`config.mk`:
```
export PLATFORM = ihp-sg13g2
export DESIGN_NAME = i2c_slave_phy
export DESIGN_NICKNAME = d
export VERILOG_FILES = /design/src/rtl/i2c_slave_phy.sv
export SDC_FILE = /design/constraint.sdc
export NUM_CORES = 1
export LEC_CHECK = 0
export BUFFER_PORTS_ARGS = -buffer_cell sg13g2_buf_2
export CAP_MARGIN = 20
export CORE_ASPECT_RATIO = 1.5
export CORE_MARGIN = 22
export CORE_UTILIZATION = 30
export CTS_BUF_LIST = sg13g2_buf_4
export CTS_CLUSTER_DIAMETER = 40
export CTS_CLUSTER_SIZE = 8
export DETAILED_ROUTE_END_ITERATION = 6
export PLACE_DENSITY = 0.46
export SLEW_MARGIN = 20
export SYNTH_ARGS = -nofsm -noshare
export SYNTH_HDL_FRONTEND = slang
export SYNTH_SLANG_ARGS = --single-unit
export TNS_END_PERCENT = 30
```
`constraint.sdc`:
```
create_clock -name clk -period 1.4 [get_ports clk]
set_input_delay 0.35 -clock clk [delete_from_list [all_inputs] [get_ports clk]]
set_output_delay 0.35 -clock clk [all_outputs]
set_load 0.05 [all_outputs]
```
`src/rtl/i2c_slave_phy.sv`:
```
// Bit-level I2C target front end: synchronises SCL/SDA, decodes START/STOP,
// deserialises bytes MSB-first and drives ACK/NACK on SDA (write-only).
// Ports: clk, reset (sync, active-high); scl_in/sda_in raw pins;
//   sda_oe pulls SDA low; start/stop/rx_valid one-cycle pulses;
//   rx_data last received byte; busy high from START until STOP.
module i2c_slave_phy #(
  parameter logic [6:0] DEVICE_ADDR = 7'h40
) (
  input  logic       clk,
  input  logic       reset,
  input  logic       scl_in,
  input  logic       sda_in,
  output logic       sda_oe,
  output logic       start,
  output logic       stop,
  output logic       rx_valid,
  output logic [7:0] rx_data,
  output logic       busy
);

  typedef enum logic [2:0] {
    S_IDLE,
    S_ADDR,
    S_DATA,
    S_ACK1,
    S_ACK2,
    S_IGN
  } state_t;

  // synchroniser (m, s) plus history (d); idle bus level is 1
  logic scl_m_q, scl_s_q, scl_d_q;
  logic sda_m_q, sda_s_q, sda_d_q;

  // decoded bus events, registered once before the FSM
  logic ev_start_q, ev_stop_q, ev_rise_q, ev_fall_q, ev_sda_q;

  state_t     state_q, state_d;
  logic [3:0] cnt_q, cnt_d;
  logic [7:0] shift_q, shift_d;
  logic       ack_q, ack_d;
  logic       oe_q, oe_d;
  logic       start_q, start_d;
  logic       stop_q, stop_d;
  logic       rv_q, rv_d;
  logic [7:0] rxd_q, rxd_d;
  logic       busy_q, busy_d;

  logic       scl_hi;
  logic       start_det, stop_det;
  logic       rise_det, fall_det;
  logic [7:0] byte_w;
  logic       match;

  // an SDA edge only counts as START/STOP when SCL was stable high,
  // so a simultaneous SCL/SDA change is treated as data
  assign scl_hi    = scl_s_q & scl_d_q;
  assign start_det = scl_hi & sda_d_q & ~sda_s_q;
  assign stop_det  = scl_hi & ~sda_d_q & sda_s_q;
  assign rise_det  = scl_s_q & ~scl_d_q;
  assign fall_det  = ~scl_s_q & scl_d_q;

  assign byte_w = {shift_q[6:0], ev_sda_q};
  assign match  = (byte_w[7:1] == DEVICE_ADDR) & ~byte_w[0];

  always_comb begin
    state_d = state_q;
    cnt_d   = cnt_q;
    shift_d = shift_q;
    ack_d   = ack_q;
    oe_d    = oe_q;
    start_d = 1'b0;
    stop_d  = 1'b0;
    rv_d    = 1'b0;
    rxd_d   = rxd_q;
    busy_d  = busy_q;
    if (ev_start_q) begin
      state_d = S_ADDR;
      cnt_d   = 4'd0;
      shift_d = 8'h00;
      oe_d    = 1'b0;
      start_d = 1'b1;
      busy_d  = 1'b1;
    end else if (ev_stop_q) begin
      if (state_q != S_IDLE) begin
        state_d = S_IDLE;
        cnt_d   = 4'd0;
        shift_d = 8'h00;
        oe_d    = 1'b0;
        stop_d  = 1'b1;
        busy_d  = 1'b0;
      end
    end else begin
      unique case (state_q)
        S_ADDR, S_DATA: begin
          if (ev_rise_q) begin
            shift_d = byte_w;
            if (cnt_q == 4'd7) begin
              cnt_d   = 4'd8;
              rv_d    = 1'b1;
              rxd_d   = byte_w;
              ack_d   = (state_q == S_DATA) | match;
              state_d = S_ACK1;
            end else begin
              cnt_d = cnt_q + 4'd1;
            end
          end
        end
        // end of the 8th bit: drive ACK for the 9th
        S_ACK1: begin
          if (ev_fall_q) begin
            oe_d    = ack_q;
            state_d = S_ACK2;
          end
        end
        // end of the 9th bit: release and move on
        S_ACK2: begin
          if (ev_fall_q) begin
            oe_d    = 1'b0;
            cnt_d   = 4'd0;
            state_d = ack_q ? S_DATA : S_IGN;
          end
        end
        default: begin
        end
      endcase
    end
  end

  always_ff @(posedge clk) begin
    if (reset) begin
      scl_m_q    <= 1'b1;
      scl_s_q    <= 1'b1;
      scl_d_q    <= 1'b1;
      sda_m_q    <= 1'b1;
      sda_s_q    <= 1'b1;
      sda_d_q    <= 1'b1;
      ev_start_q <= 1'b0;
      ev_stop_q  <= 1'b0;
      ev_rise_q  <= 1'b0;
      ev_fall_q  <= 1'b0;
      ev_sda_q   <= 1'b1;
      state_q    <= S_IDLE;
      cnt_q      <= 4'd0;
      shift_q    <= 8'h00;
      ack_q      <= 1'b0;
      oe_q       <= 1'b0;
      start_q    <= 1'b0;
      stop_q     <= 1'b0;
      rv_q       <= 1'b0;
      rxd_q      <= 8'h00;
      busy_q     <= 1'b0;
    end else begin
      scl_m_q    <= scl_in;
      scl_s_q    <= scl_m_q;
      scl_d_q    <= scl_s_q;
      sda_m_q    <= sda_in;
      sda_s_q    <= sda_m_q;
      sda_d_q    <= sda_s_q;
      ev_start_q <= start_det;
      ev_stop_q  <= stop_det;
      ev_rise_q  <= rise_det;
      ev_fall_q  <= fall_det;
      ev_sda_q   <= sda_s_q;
      state_q    <= state_d;
      cnt_q      <= cnt_d;
      shift_q    <= shift_d;
      ack_q      <= ack_d;
      oe_q       <= oe_d;
      start_q    <= start_d;
      stop_q     <= stop_d;
      rv_q       <= rv_d;
      rxd_q      <= rxd_d;
      busy_q     <= busy_d;
    end
  end

  assign sda_oe   = oe_q;
  assign start    = start_q;
  assign stop     = stop_q;
  assign rx_valid = rv_q;
  assign rx_data  = rxd_q;
  assign busy     = busy_q;

endmodule
```
* After elaboration in Yosys (flattened, before gate mapping)
Index checks and enable logic that the tools add are counted.
** Word-level totals
- Output and inout port bits :: 13
- Register bits after elaboration :: 38
- Word-level logic and storage cells :: 104
- Bits of input ports :: 4
** Cells by class
- Equality and inequality tests :: 16
- Bitwise operators :: 17
- $add $sub $neg :: 1
- Reductions and logical operators :: 20
- Multiplexer cells :: 29
** Operator list (count)
- 2-to-1 mux 7 bit :: 4
- 2-to-1 mux 3 bit :: 7
- 2-to-1 mux 4 bit :: 5
- != test 4 bit, second input constant :: 4
- != test 3 bit, second input constant :: 4
- AND reduction 6 bit :: 2
- 2-to-1 mux 1 bit :: 10
- one-hot mux 3 bit (3 select lines) :: 1
- nonzero test 3 bit :: 3
- bitwise AND 1 bit :: 8
- inverter 1 bit :: 8
- one-hot mux 4 bit (2 select lines) :: 1
- AND reduction 4 bit :: 2
- nonzero test 2 bit :: 4
- equality test 7 bit, second input constant :: 1
- equality test 3 x 2 -> 1 bit, second input constant :: 2
- AND reduction 5 bit :: 1
- nonzero test 5 bit :: 1
- OR reduction 5 bit :: 1
- adder 4 x 1 -> 4 bit, second input constant :: 1
- equality test 4 x 3 -> 1 bit, second input constant :: 1
- nonzero test 4 bit :: 1
- OR reduction 2 bit :: 2
- equality test 3 x 1 -> 1 bit, second input constant :: 1
- 8 further kinds :: 8

* Longest topological paths before layout
Gate-level depths: netlist of the first run.
- Depth in word-level cells :: 6
- Gate-level depth with buffers :: 7

* Worst setup path after synthesis of the first run
No wires, ideal clock.
- Path type :: flip-flop to flip-flop
- Start :: reg state_q[1]
- End :: reg ack_q
- Library setup time :: 124 ps
- Slack :: 307 ps
- Required time :: 1276 ps
- Clock period less this slack :: 1093 ps
- Arrival :: 969 ps
- Stages on the path, launching flop included :: 8
- Cells stage by stage :: dfrbpq_1 > buf_16 > xnor2_1 > or3_1 > nor3_2 > buf_8 > and2_1 > nor3_2
** Between the ends
- Longest elaborated chain between the ends :: 3
- Elaborated cells between the ends (all ways) :: 5
- Those cells by class :: eq/ne: 2; bitwise: 1; reduce/logical: 2
** RTL lines
- start, declared :: RTL line 37 : state_t state_q, state_d;
- start signal, assigned :: RTL line 164 : state_q <= state_d;
- equality test 3 x 2 -> 1 bit / equality test 3 x 1 -> 1 bit (equally long branches) :: RTL line 93, 101
- OR reduction 2 bit :: RTL line 93 : unique case (state_q)
- AND reduction 5 bit (no source line)
- end signal, assigned :: RTL line 167 : ack_q <= ack_d;
- end, declared :: RTL line 40 : logic ack_q, ack_d;
Parallel ways exist; a longest one is shown, timed or not.
A chain may end at the register's enable or synchronous reset.

* Final worst setup path of the first run
- Start :: reg state_q[2]
- End :: reg cnt_q[3]
** Between the ends
- Longest elaborated chain between the ends :: 4
- Elaborated cells between the ends (all ways) :: 12
- Those cells by class :: eq/ne: 6; mux: 2; reduce/logical: 4
** RTL lines
- equality test 3 x 2 -> 1 bit / equality test 3 x 1 -> 1 bit (equally long branches) :: RTL line 93
- OR reduction 2 bit :: RTL line 93
- != test 3 bit (no source line), or another cell as far along
- AND reduction 4 bit (no source line) / 2-to-1 mux 4 bit (equally long branches)
- end signal, assigned :: RTL line 165 : cnt_q <= cnt_d;
- end, declared :: RTL line 38 : logic [3:0] cnt_q, cnt_d;
Parallel ways exist; a longest one is shown, timed or not.

==> results, run 1 <==
- The floorplan has 34 rows.
- The number of gates resized after CTS was 0.
- The repair_antennas step left the layout with diodes totalling 0.
- The mapped netlist covers 3380 µm².
- In the synthesized netlist, the cells that appear most often are 38 x sg13g2_dfrbpq_1, 16 x sg13g2_nand3_1, 15 x sg13g2_a21oi_1.
- The clock transition time at the flip-flop clock pins of the worst setup and hold paths is 40 ps.
- TritonCTS built the clock tree.
- Cells with a size suffix above 1 make up 17.9% of the layout.
- The number of antenna violations at the first check in global routing came to 0.
- The worst min-delay path startpoint is scl_d_q$_SDFF_PP1_.
- At the end of routability-driven placement, the weighted congestion stood at 0.478.
- The detail route stage leaves a number of antenna-violating nets equal to 0.
- In the synthesized netlist the dominant register cell turns out to be sg13g2_dfrbpq_1.
- The type of destination of the critical path is a register.
- The worst setup path is launched from a register.
- A synthesized cell averages 17.4 µm².
- The startpoint identified for the worst register-to-register timing path is state_q[2]$_SDFFE_PP0P_.
- The net count of the finished layout is around 270.
- The run finished with clean final reports.
- Overall power consumption after layout is estimated at 2.00 mW.
- The share of the yosys chip area belonging to registers is between 50% and 60%.
- Internal power comes to 1.72 mW.
- Buffers placed on the I/O ports in this run total 16.
- The H-tree was split into 3 levels.
- The power density over the cells is 511 nW/µm².
- The number of endpoints with negative hold slack in the final report is 0.
- The final setup TNS is 0 ps.
- The remaining routing DRC violations is 0.
- In this run the worst hold path is classified as register to register.
- The count of warnings emitted by yosys is 1.
- Across the run, the number of max-cap violations was 0.
- The measured slew at the worst slew-check pin is 250 ps.
- The clock network fraction of total power is 24.0%.
- The final routed wirelength across all metal layers is 5.36 mm.
- The first global-routing pass estimated 8.68 mm of wire.
- At the worst endpoint, the required time is 1510 ps.
- The die extent in y is around 170 µm.
- The wire-length estimate of the detail-placed layout is 4.12 mm.
- The deepest clock path buffer count is 2.
- The setup slack of the most critical reg-to-reg path is 220 ps.
- The post-route fraction of the period consumed by the critical path is 84.6%.
- The total number of clock tree sinks is 38.
- The area of the die is roughly 23,000 µm².
- Between clock sinks in the finished design, the worst skew comes to 3.54 ps.
- Combinational logic burns between 2 and 3% of the power.
- The final count of pins violating max slew came to 0.
- Measured along the x axis, the die boundary spans ~130 µm.
- In this run the clock root is driven by a sg13g2_buf_4.
- Timing would allow up to about 840 MHz.
- The average wire per cell in the routed design is 20.5 µm.
- The headroom to the max-slew limit is roughly 90%.
- Net switching is 14.1% of the power.
- The timing startpoint of the critical path is state_q[2]$_SDFFE_PP0P_.
- The final design utilization is a little over a third.
- The number of buffers inserted by hold repair at cts is 0.
- In the synthesized netlist, the number of instances is roughly 190.
- From synthesis to final layout, the design area changed by 15.8%.
- The aggregate global routing overflow is 0.
- Data on the critical path arrives at its endpoint at 1290 ps.
- The largest net degree at the start of global routing is 9.
- The vias per cell is 5.30.
- The number of synthesized register bits is 38.
- The total number of vias is 1,388.
- In the post-synthesis netlist, the cell with the most instances is sg13g2_dfrbpq_1.
- The part of the total power dissipated in sequential elements is 73.5%.
- The peak fanout along the critical path is 7.
- The number of CTS-inserted buffers is 9.
- The aggregate global-route resource usage is 3.53%.
- Once the clock tree was built, the setup fixing pass inserted 0 buffers.
- Setup violations remaining at the end of the flow were counted as 0.
- The clock latency on the worst-skew pair is 220 ps.
- The initial core utilization is 30.4%.
- The critical path class is register to register.
- The number of placed I/O pins is 17.
- The number of global-route vias before repair is about 1,400.
- The largest total area in the synthesized netlist belongs to sg13g2_dfrbpq_1.
- The switching component of the power is 281 µW.
- The leakage power figure is 459 nW.
- The max-fanout violation count is 0.
- The share of synthesized area in the top cell type comes to 55.1%.
- The tap cell count is 0.
- In the post-synthesis netlist, the biggest area contributors are sg13g2_dfrbpq_1 55%, sg13g2_nand3_1 4.3%, sg13g2_a21oi_1 4.0%.
- The initial detailed-routing violation count is 80.
- The distinct cell type count after synthesis is 31.
- Setup repair after global routing left no endpoint under its margin.
- The core region is between 10,000 and 15,000 µm².
- The maximum ir drop on the vdd rail is approximately 4700 µV.
- The first detailed-routing pass took 4 iterations.
- The smallest clock period supported by the final layout is computed as 1180 ps.
## layer usage
layer   track usage (%)  wire length, µm
Metal2             9.69             3150
Metal3             5.01             2070
Metal4                0              140
Metal5                0                0
## per-stage QoR
step	hold WS (ps)	setup slack, ps	cell area [µm²]	instances
floorplan	243	307	3650	231
global placement	260	210	3770	251
detailed placement	259	228	3770	251
CTS	271	206	3910	262
global route	262	82.7	3910	262
finish	267	215	3910	262
## state kept, by name, indices dropped and copies added, names as in the netlist, 3 cells and up
| name | cells |
|---|---|
| state_q | 3 |
| cnt_q | 4 |
| shift_q | 7 |
| rx_data | 8 |
## worst paths after layout
kind / to / cells after the start
worst min register to register: ev_rise_q$_SDFF_PP0_ / 1
worst max-delay path: cnt_q[3]$_SDFFE_PP0P_ / 6
worst min-delay path: ev_rise_q$_SDFF_PP0_ / 1
worst max register to register: cnt_q[3]$_SDFFE_PP0P_ / 6
## final cells by class
class,instances,area (µm²)
multi-input cells,137,1330
repair buffers,30,258
fillers,739,7190
inverters,8,43.5
tie cells,38,276
clock buffers,9,131
clock inverters,2,10.9
flip-flops and latches,38,1860
## critical path, cell delays in order, from the launching register on
cell and delay [ps]:
sg13g2_dfrbpq_1 230, sg13g2_buf_2 120, sg13g2_and2_1 70, sg13g2_a22oi_1 180, sg13g2_nand3_1 210, sg13g2_a21oi_1 140, sg13g2_a21o_1 130
## layout by cell type (no fill, tap or decap), drive strengths merged
master	instances
xnor2	1
and2	8
a21oi	23
nor3	9
nand2	21
mux2	2
a22oi	3
nand4	2
nand3b	1
nor4	2
dfrbpq	38
and3	1
or2	8
nor2	12
nand2b	12
inv	10
tiehi	38
or3	1
a21o	2
a221oi	1
nor2b	7
nand3	16
o21ai	5
buf	39
## power groups by stage
stage	Combinational (mW)	Sequential (mW)	Clock, mW
floorplan	0.0384	1.48	0
global placement	0.0520	1.48	0
detailed placement	0.0516	1.49	0
CTS	0.0516	1.47	0.505
global route	0.0600	1.47	0.552
finish	0.0516	1.47	0.479
## kinds of logic (layout without fill, tap and decap cells)
logic type	after synthesis	after routing	share of synthesized area, %
compound gates	34	34	10.9
xor+xnor	1	1	0.429
mux	2	2	1.07
simple gates	100	100	27.0
flops	38	38	55.1
buf+inv	18	49	5.26
other cells	1	38	0.215
Note: power is estimated with default switching activity, not from simulation.
==> run 2: changes to the inputs <==
clock period = 1.2 ns   (was 1.4 ns; I/O delays follow)
==> run 2 against run 1 <==
Against the previous run:
- design area up 2.2%
- core utilization grew 0.77 points
- clock-buffer cell count is the same
- setup slack got worse by 130 ps
- cell count grew 2.3%
- critical endpoint is now rx_data[6]$_SDFFE_PP0P_
- largest cell class unchanged
==> results, run 2 (synthesized netlist as in run 1, its figures left out) <==
- The type of the tightest min-delay check is input pin to register.
- The final routed wirelength across all metal layers is 5.65 mm (+5.4%).
- The final setup TNS is 0 ps (unchanged).
- The data arrival time of the critical path came to 1230 ps (-60 ps).
- The worst register-to-register path begins at state_q[0]$_SDFFE_PP0P_.
- The average wire per cell in the routed design is 21.1 µm (+3.0%).
- The flow ran to the end, and the final reports show no timing, DRC or antenna violations.
- The initial core utilization is 30.4% (unchanged).
- The minimum clock period is 1120 ps (-66.6 ps).
- The leakage power figure came to 453 nW (-1.4%).
- The tap cell count is 0 (unchanged).
- The terminating pin of the worst hold path is sda_m_q$_SDFF_PP1_.
- The tree is rooted in a sg13g2_buf_4.
- The die extent in y is 174 µm (unchanged).
- Leaving out fill and tap cells, the most frequent cells in the layout are 38 x sg13g2_dfrbpq_1, 38 x sg13g2_tiehi, 17 x sg13g2_buf_2.
- The worst reg2reg path depth is 7 (+1).
- The total number of clock tree sinks was 38 (unchanged).
- The maximum clock rate is 894 MHz (+6.0%).
- The number of input and output port buffers inserted was 16 (unchanged).
- The final RePlAce weighted congestion is 0.478 (unchanged).
- The clock skew after layout was 5.80 ps (+2.26 ps).
- The footprint of the multi-input gates is 1340 µm² (+0.82%).
- The final count of pins violating max slew is 0 (unchanged).
- The filler cell count is 745 (+0.81%).
- The remaining routing DRC violations is 0 (unchanged).
- The largest net degree at the start of global routing is 9 (unchanged).
- The headroom to the max-slew limit is 91.7% (+1.7 points).
- Setup repair after global routing could not meet its margin everywhere.
- The sequential cell area is 1860 µm² (unchanged).
- The max-fanout violation count came to 0 (unchanged).
- The post-route fraction of the period consumed by the critical path is 93.2% (+8.6 points).
- The worst min-delay path startpoint is sda_in.
- The power density over the cells is 586 nW/µm² (+15%).
- The max-cap violation count came to 0 (unchanged).
- The clock transition time at the flip-flop clock pins of the worst setup and hold paths is 40 ps (about the same).
- The number of instances on the worst hold path came to 2 (+1).
- The destination of the worst register-to-register timing path is rx_data[6]$_SDFFE_PP0P_.
- The number of antenna repair diodes is 0 (unchanged).
- The Metal3 wire length is 2.19 mm (+5.9%).
- The peak fanout along the critical path is 8 (+1).
- The setup slack of the most critical reg-to-reg path came to 80 ps (-130 ps).
- The first-pass GRT wire length came to 9.21 mm (+6.1%).
- The total power draw is 2.34 mW (+17%).
- The number of endpoints with negative hold slack in the final report came to 0 (unchanged).
- The required time of the critical path came to 1310 ps (-200 ps).
- The total number of vias was 1,400 (+0.86%).
- The worst hold margin was 235 ps (-31.6 ps).
- The number of CTS-inserted buffers is 9 (unchanged).
- The clock latency on the worst-skew pair is 230 ps (about the same).
- The final design utilization came to 36.0% (+0.77 points).
- The number of nets with antenna violations after routing came to 0 (unchanged).
- The deepest clock path buffer count was 2 (unchanged).
- The area of the die is 22,700 µm² (unchanged).
- The half-perimeter wire length of the detailed placement result is 4.21 mm (+2.2%).
- The number of placed I/O pins is 17 (unchanged).
- STA classifies the critical path startpoint as a register.
- The number of flip-flops in the largest register is 8 (unchanged).
- The maximum ir drop on the vdd rail is 3130 µV (-34%).
- The aggregate global routing overflow is 0 (unchanged).
- The number of antenna violations at the first check in global routing is 0 (unchanged).
- The setup path with the least slack is of type register to register.
- The initial detailed-routing violation count was 47 (-41%).
- The number of setup violations in the final report is 0 (unchanged).
- The routed length on Metal2 is 3.38 mm (+7.3%).
- The aggregate global-route resource usage is 3.77% (+0.24 points).
- The final-stage net count came to 272 (+2.3%).
- The vias per cell was 5.22 (-1.4%).
- The count of H-tree levels built during CTS came to 3 (unchanged).
- The first-pass iteration count of the detailed router is 4 (unchanged).
- The CTS tree is built.
- The layout-stage area growth over the synthesis result is 18.3%.
- The horizontal die dimension is 131 µm (unchanged).
- The share of layout cells above drive strength 1 is 19.0% (+1.1 points).
- The Metal4 routed wirelength is 72 µm (-49%).
- The number of cell rows came to 34 (unchanged).
- The number of global-route vias before repair is 1,425 (+2.7%).
- The area of the core is 11,100 µm² (unchanged).
- The measured slew at the worst slew-check pin is 207 ps (-42.2 ps).
- The worst setup path is captured at a register.
## run 2: cell count changes in the layout (fill, tap and decap cells not counted), sizes merged
cell	previous run	this run
buf	39	45
## run 2: worst max path at each step
stage                     depth (start not counted)                       to  slack (ps)                     from
after floorplan                                   7       ack_q$_SDFFE_PP0P_         110  state_q[1]$_SDFFE_PP0P_
after global placement                            6  rx_data[3]$_SDFFE_PP0P_          90  state_q[0]$_SDFFE_PP0P_
after detailed placement                          6  rx_data[6]$_SDFFE_PP0P_          60  state_q[0]$_SDFFE_PP0P_
after CTS                                         6  rx_data[2]$_SDFFE_PP0P_          50  state_q[0]$_SDFFE_PP0P_
after global routing                              7  rx_data[6]$_SDFFE_PP0P_          -7  state_q[1]$_SDFFE_PP0P_
final                                             7  rx_data[6]$_SDFFE_PP0P_          80  state_q[0]$_SDFFE_PP0P_
## run 2: worst max-delay path, stage by stage, from the launching register on
cell,delay (ps)
sg13g2_dfrbpq_1,260
sg13g2_xnor2_1,120
sg13g2_or3_1,170
sg13g2_nor3_2,100
sg13g2_buf_2,120
sg13g2_buf_8,90
sg13g2_nand2b_1,80
sg13g2_a21oi_2,50
## run 2: repair_timing
| item | CTS | global route |
|---|---|---|
| setup buffers | 0 | 4 |
| gates resized for setup | 0 | 7 |
| hold buffers | 0 | 0 |
| endpoints found under the setup margin | 0 | 14 |
## run 2: per-layer routing
metal / vias up / track usage [%] / share of wire [%]
Metal1: 799 / - / -
Metal2: 571 / 10.3 / 60
Metal3: 28 / 5.38 / 39
Metal4: 2 / 0 / 1.3
Metal5: - / 0 / 0.071
## run 2: power by group
part | switching [mW] | internal [mW]
logic | 0.0425 | 0.0186
registers | 0.00729 | 1.70
clock network | 0.291 | 0.280
## run 2: final cells by class
class | count | area share, %
tie | 38 | 6.90
sequential | 38 | 46.6
multi-input combinational | 137 | 33.6
timing repair buffer | 36 | 8.30
clock buffer | 9 | 3.27
inverter | 8 | 1.09
clock inverter | 2 | 0.272
## run 2: metrics by stage
stage               std cells  setup slack [ps]  cell area [µm²]
finish                    268              81.7             4000
global route              268             -7.19             4000
CTS                       264              45.6             3930
detailed placement        253              62.3             3790
global placement          253              87.1             3790
floorplan                 231               107             3650
==> run 3: changes to the inputs <==
ABC_CLOCK_PERIOD_IN_PS = 1200   (was unset)
CORE_UTILIZATION = 50   (was 30)
PLACE_DENSITY = 0.7   (was 0.46)
==> run 3 against run 2 <==
Against the previous run:
- global-route usage rose by 1.2 points
- flip-flop and latch count did not move
- hold slack improved by 6.0 ps
- critical path type unchanged
- first-iteration DRC count rose by 26%
- core utilization rose by 25 points
- design area fell by 0.27%
- setup slack got worse by 24 ps
- routed wire length fell by 5.2%
- critical endpoint is now cnt_q[1]$_SDFFE_PP0P_
==> results, run 3 (synthesized netlist as in run 1, its figures left out) <==
- The run finished with clean final reports.
- The smallest setup slack after layout is 57.6 ps (-24.1 ps).
- The number of endpoints with negative hold slack in the final report was 0 (unchanged).
- The layout-stage area growth over the synthesis result is 18.0%.
- The power density over the cells came to 585 nW/µm² (-0.15%).
- The area of the die is 16,100 µm² (-29%).
- TritonCTS built the clock tree.
- The maximum cell stage delay along the critical path was 250 ps (about the same).
- The cell sitting at the root of the clock tree is a sg13g2_buf_4.
- The number of cell rows is 26 (-24%).
- The number of global-route vias before repair is 1,459 (+2.4%).
- The final RePlAce weighted congestion is 0.480 (+0.38%).
- The worst path buffer plus inverter count is 1 (-1).
- The number of nets with antenna violations after routing is 0 (unchanged).
- The number of input and output port buffers inserted came to 16 (unchanged).
- The number of flip-flops in the largest register was 8 (unchanged).
- The count of H-tree levels built during CTS is 3 (unchanged).
- The total number of vias is 1,440 (+2.9%).
- The number of antenna violations at the first check in global routing is 0 (unchanged).
- The leakage power figure is 174 nW (-62%).
- The part of the total power dissipated in sequential elements is 73.3% (+0.3 points).
- The number of antenna repair diodes is 0 (unchanged).
- The vias per cell is 5.37 (+2.9%).
- The pre-CTS worst setup slack is 50.4 ps (-11.9 ps).
- The number of buffers inserted by hold repair at cts is 0 (unchanged).
- The area of the core came to 6560 µm² (-41%).
- The final count of pins violating max slew is 0 (unchanged).
- The max-cap violation count is 0 (unchanged).
- The number of CTS-inserted buffers is 9 (unchanged).
- The aggregate global-route resource usage came to 5.01% (+1.2 points).
- The highest metal layer carrying signal wires in the routed design is Metal4.
- The Metal3 wire length is 1.81 mm (-17%).
- The peak fanout along the critical path was 6 (-2).
- The maximum ir drop on the vdd rail came to 9040 µV (+190%).
- The footprint of the multi-input gates was 1340 µm² (-0.27%).
- The cell-internal power came to 2.00 mW (about the same).
- The cell depth of the worst setup path is 6 (-1).
- The tightest min-delay check is of the input pin to register type.
- The minimum clock period is 1140 ps (+24.1 ps).
- The final setup TNS was 0 ps (unchanged).
- The total number of clock tree sinks is 38 (unchanged).
- The horizontal die dimension is 111 µm (-15%).
- The routed length on Metal2 is 3.42 mm (+1.0%).
- Setup repair after global routing could not meet its margin everywhere.
- The clock transition time at the flip-flop clock pins of the worst setup and hold paths was 50 ps (about the same).
- The number of placed I/O pins is 17 (unchanged).
- The aggregate global routing overflow came to 0 (unchanged).
- The switching power as a share of total power is 14.1% (-0.42 points).
- The worst hold path begins at sda_in.
- The headroom to the max-slew limit came to 91.9% (+0.22 points).
- The deepest clock path buffer count came to 2 (unchanged).
- The data arrival time of the critical path is 1250 ps (+20 ps).
- The share of layout cells above drive strength 1 is 19.0% (unchanged).
- The remaining routing DRC violations is 0 (unchanged).
- The required time of the critical path is 1310 ps (about the same).
- The sequential cell area is 1860 µm² (unchanged).
- The post-route cell area is 3990 µm² (-0.27%).
- Traced cell by cell, the critical path runs through xnor2_1 -> buf_1 -> nand2b_1 -> nand3_1 -> a221oi_1 -> nor2_1.
- The critical path class is register to register.
- The maximum clock rate is 875 MHz (-2.1%).
- The average wire per cell in the routed design is 20.0 µm (-5.2%).
- The launching element type of the critical path is a register.
- The half-perimeter wire length of the detailed placement result is 4.25 mm (+1.0%).
- The initial core utilization is 51.5% (+21 points).
- The initial detailed-routing violation count is 59 (+26%).
- The number of setup violations in the final report was 0 (unchanged).
- The most critical setup path has its startpoint at state_q[1]$_SDFFE_PP0P_.
- On the critical path the largest part of the delay comes from simple AND/OR/NAND/NOR gates.
- The first-pass iteration count of the detailed router is 4 (unchanged).
- In this run the critical register-to-register path is captured at cnt_q[1]$_SDFFE_PP0P_.
- The worst register-to-register path begins at state_q[1]$_SDFFE_PP0P_.
- The Metal4 routed wirelength is 132 µm (+83%).
- The first-pass GRT wire length is 8.66 mm (-5.9%).
- The clock network fraction of total power is 23.9% (-0.5 points).
- The worst hold margin was 241 ps (+6.04 ps).
- The combinational group share of total power is 2.7% (about the same).
- The total placed instance area is 3820 µm² (+0.86%).
- The clock latency on the worst-skew pair was 230 ps (about the same).
- The max-fanout violation count is 0 (unchanged).
- The setup slack of the most critical reg-to-reg path is 60 ps (-20 ps).
- The filler cell count is 360 (-52%).
- The switching component of the power is 330 µW (-3.3%).
- The clock skew after layout is 7.90 ps (+2.10 ps).
- The largest net degree at the start of global routing is 9 (unchanged).
- The post-route fraction of the period consumed by the critical path is 95.2% (+2.0 points).
- The library cells used most frequently in the layout, excluding fill and tap cells, are 38 x sg13g2_dfrbpq_1, 38 x sg13g2_tiehi, 18 x sg13g2_buf_2.
- The tap cell count is 0 (unchanged).
- The standard cell with the maximum stage delay on the critical path is sg13g2_dfrbpq_1.
- The worst setup path endpoint is cnt_q[1]$_SDFFE_PP0P_.
- The worst reg2reg path depth came to 6 (-1).
- The final-stage net count is 272 (unchanged).
- The worst setup path is captured at a register.
- The total power draw is 2.33 mW (-0.42%).
- The final routed wirelength across all metal layers is 5.36 mm (-5.2%).
- The die extent in y is 145 µm (-17%).
- The measured slew at the worst slew-check pin came to 202 ps (-5.45 ps).
==> run 3: cell type report <==
class | count | share of cell area, %
Sequential cell | 38 | 46.7
Clock buffer | 9 | 3.28
Timing Repair Buffer | 36 | 8.14
Clock inverter | 2 | 0.273
Tie cell | 38 | 6.92
Multi-Input combinational cell | 137 | 33.6
Inverter | 8 | 1.09
==> run 3: how the worst min path moves through the flow <==
stage	to	slack, ps	depth (start not counted)
after floorplan	ev_rise_q$_SDFF_PP0_	240	1
after global placement	ev_rise_q$_SDFF_PP0_	250	1
after detailed placement	ev_rise_q$_SDFF_PP0_	260	1
after CTS	sda_m_q$_SDFF_PP1_	230	2
after global routing	sda_m_q$_SDFF_PP1_	220	2
final	sda_m_q$_SDFF_PP1_	240	2
==> run 3: metrics by stage <==
step           cells  utilization (%)
2_1_floorplan    231                -
3_3_place_gp     255             58.2
3_5_place_dp     255             58.2
4_1_cts          266             60.4
5_1_grt          268             60.8
6_report         268             60.8
==> run 3: power groups by stage <==
stage	Clock (mW)	Sequential (mW)	Combinational [mW]
final	0.558	1.71	0.0638
after global routing	0.619	1.71	0.0726
after CTS	0.577	1.71	0.0614
after detailed placement	0	1.73	0.0611
after global placement	0	1.73	0.0606
after floorplan	0	1.73	0.0448
==> run 3: what timing repair did <==
action,4_1_cts,5_1_grt
setup buffers,0,2
resized for setup,0,3
setup endpoints to repair,0,11
==> run 3: layer usage <==
| metal | GRT usage (%) | up-vias |
|---|---|---|
| Metal5 | 0 | - |
| Metal1 | - | 796 |
| Metal3 | 6.20 | 22 |
| Metal4 | 0.118 | 0 |
| Metal2 | 14.8 | 622 |
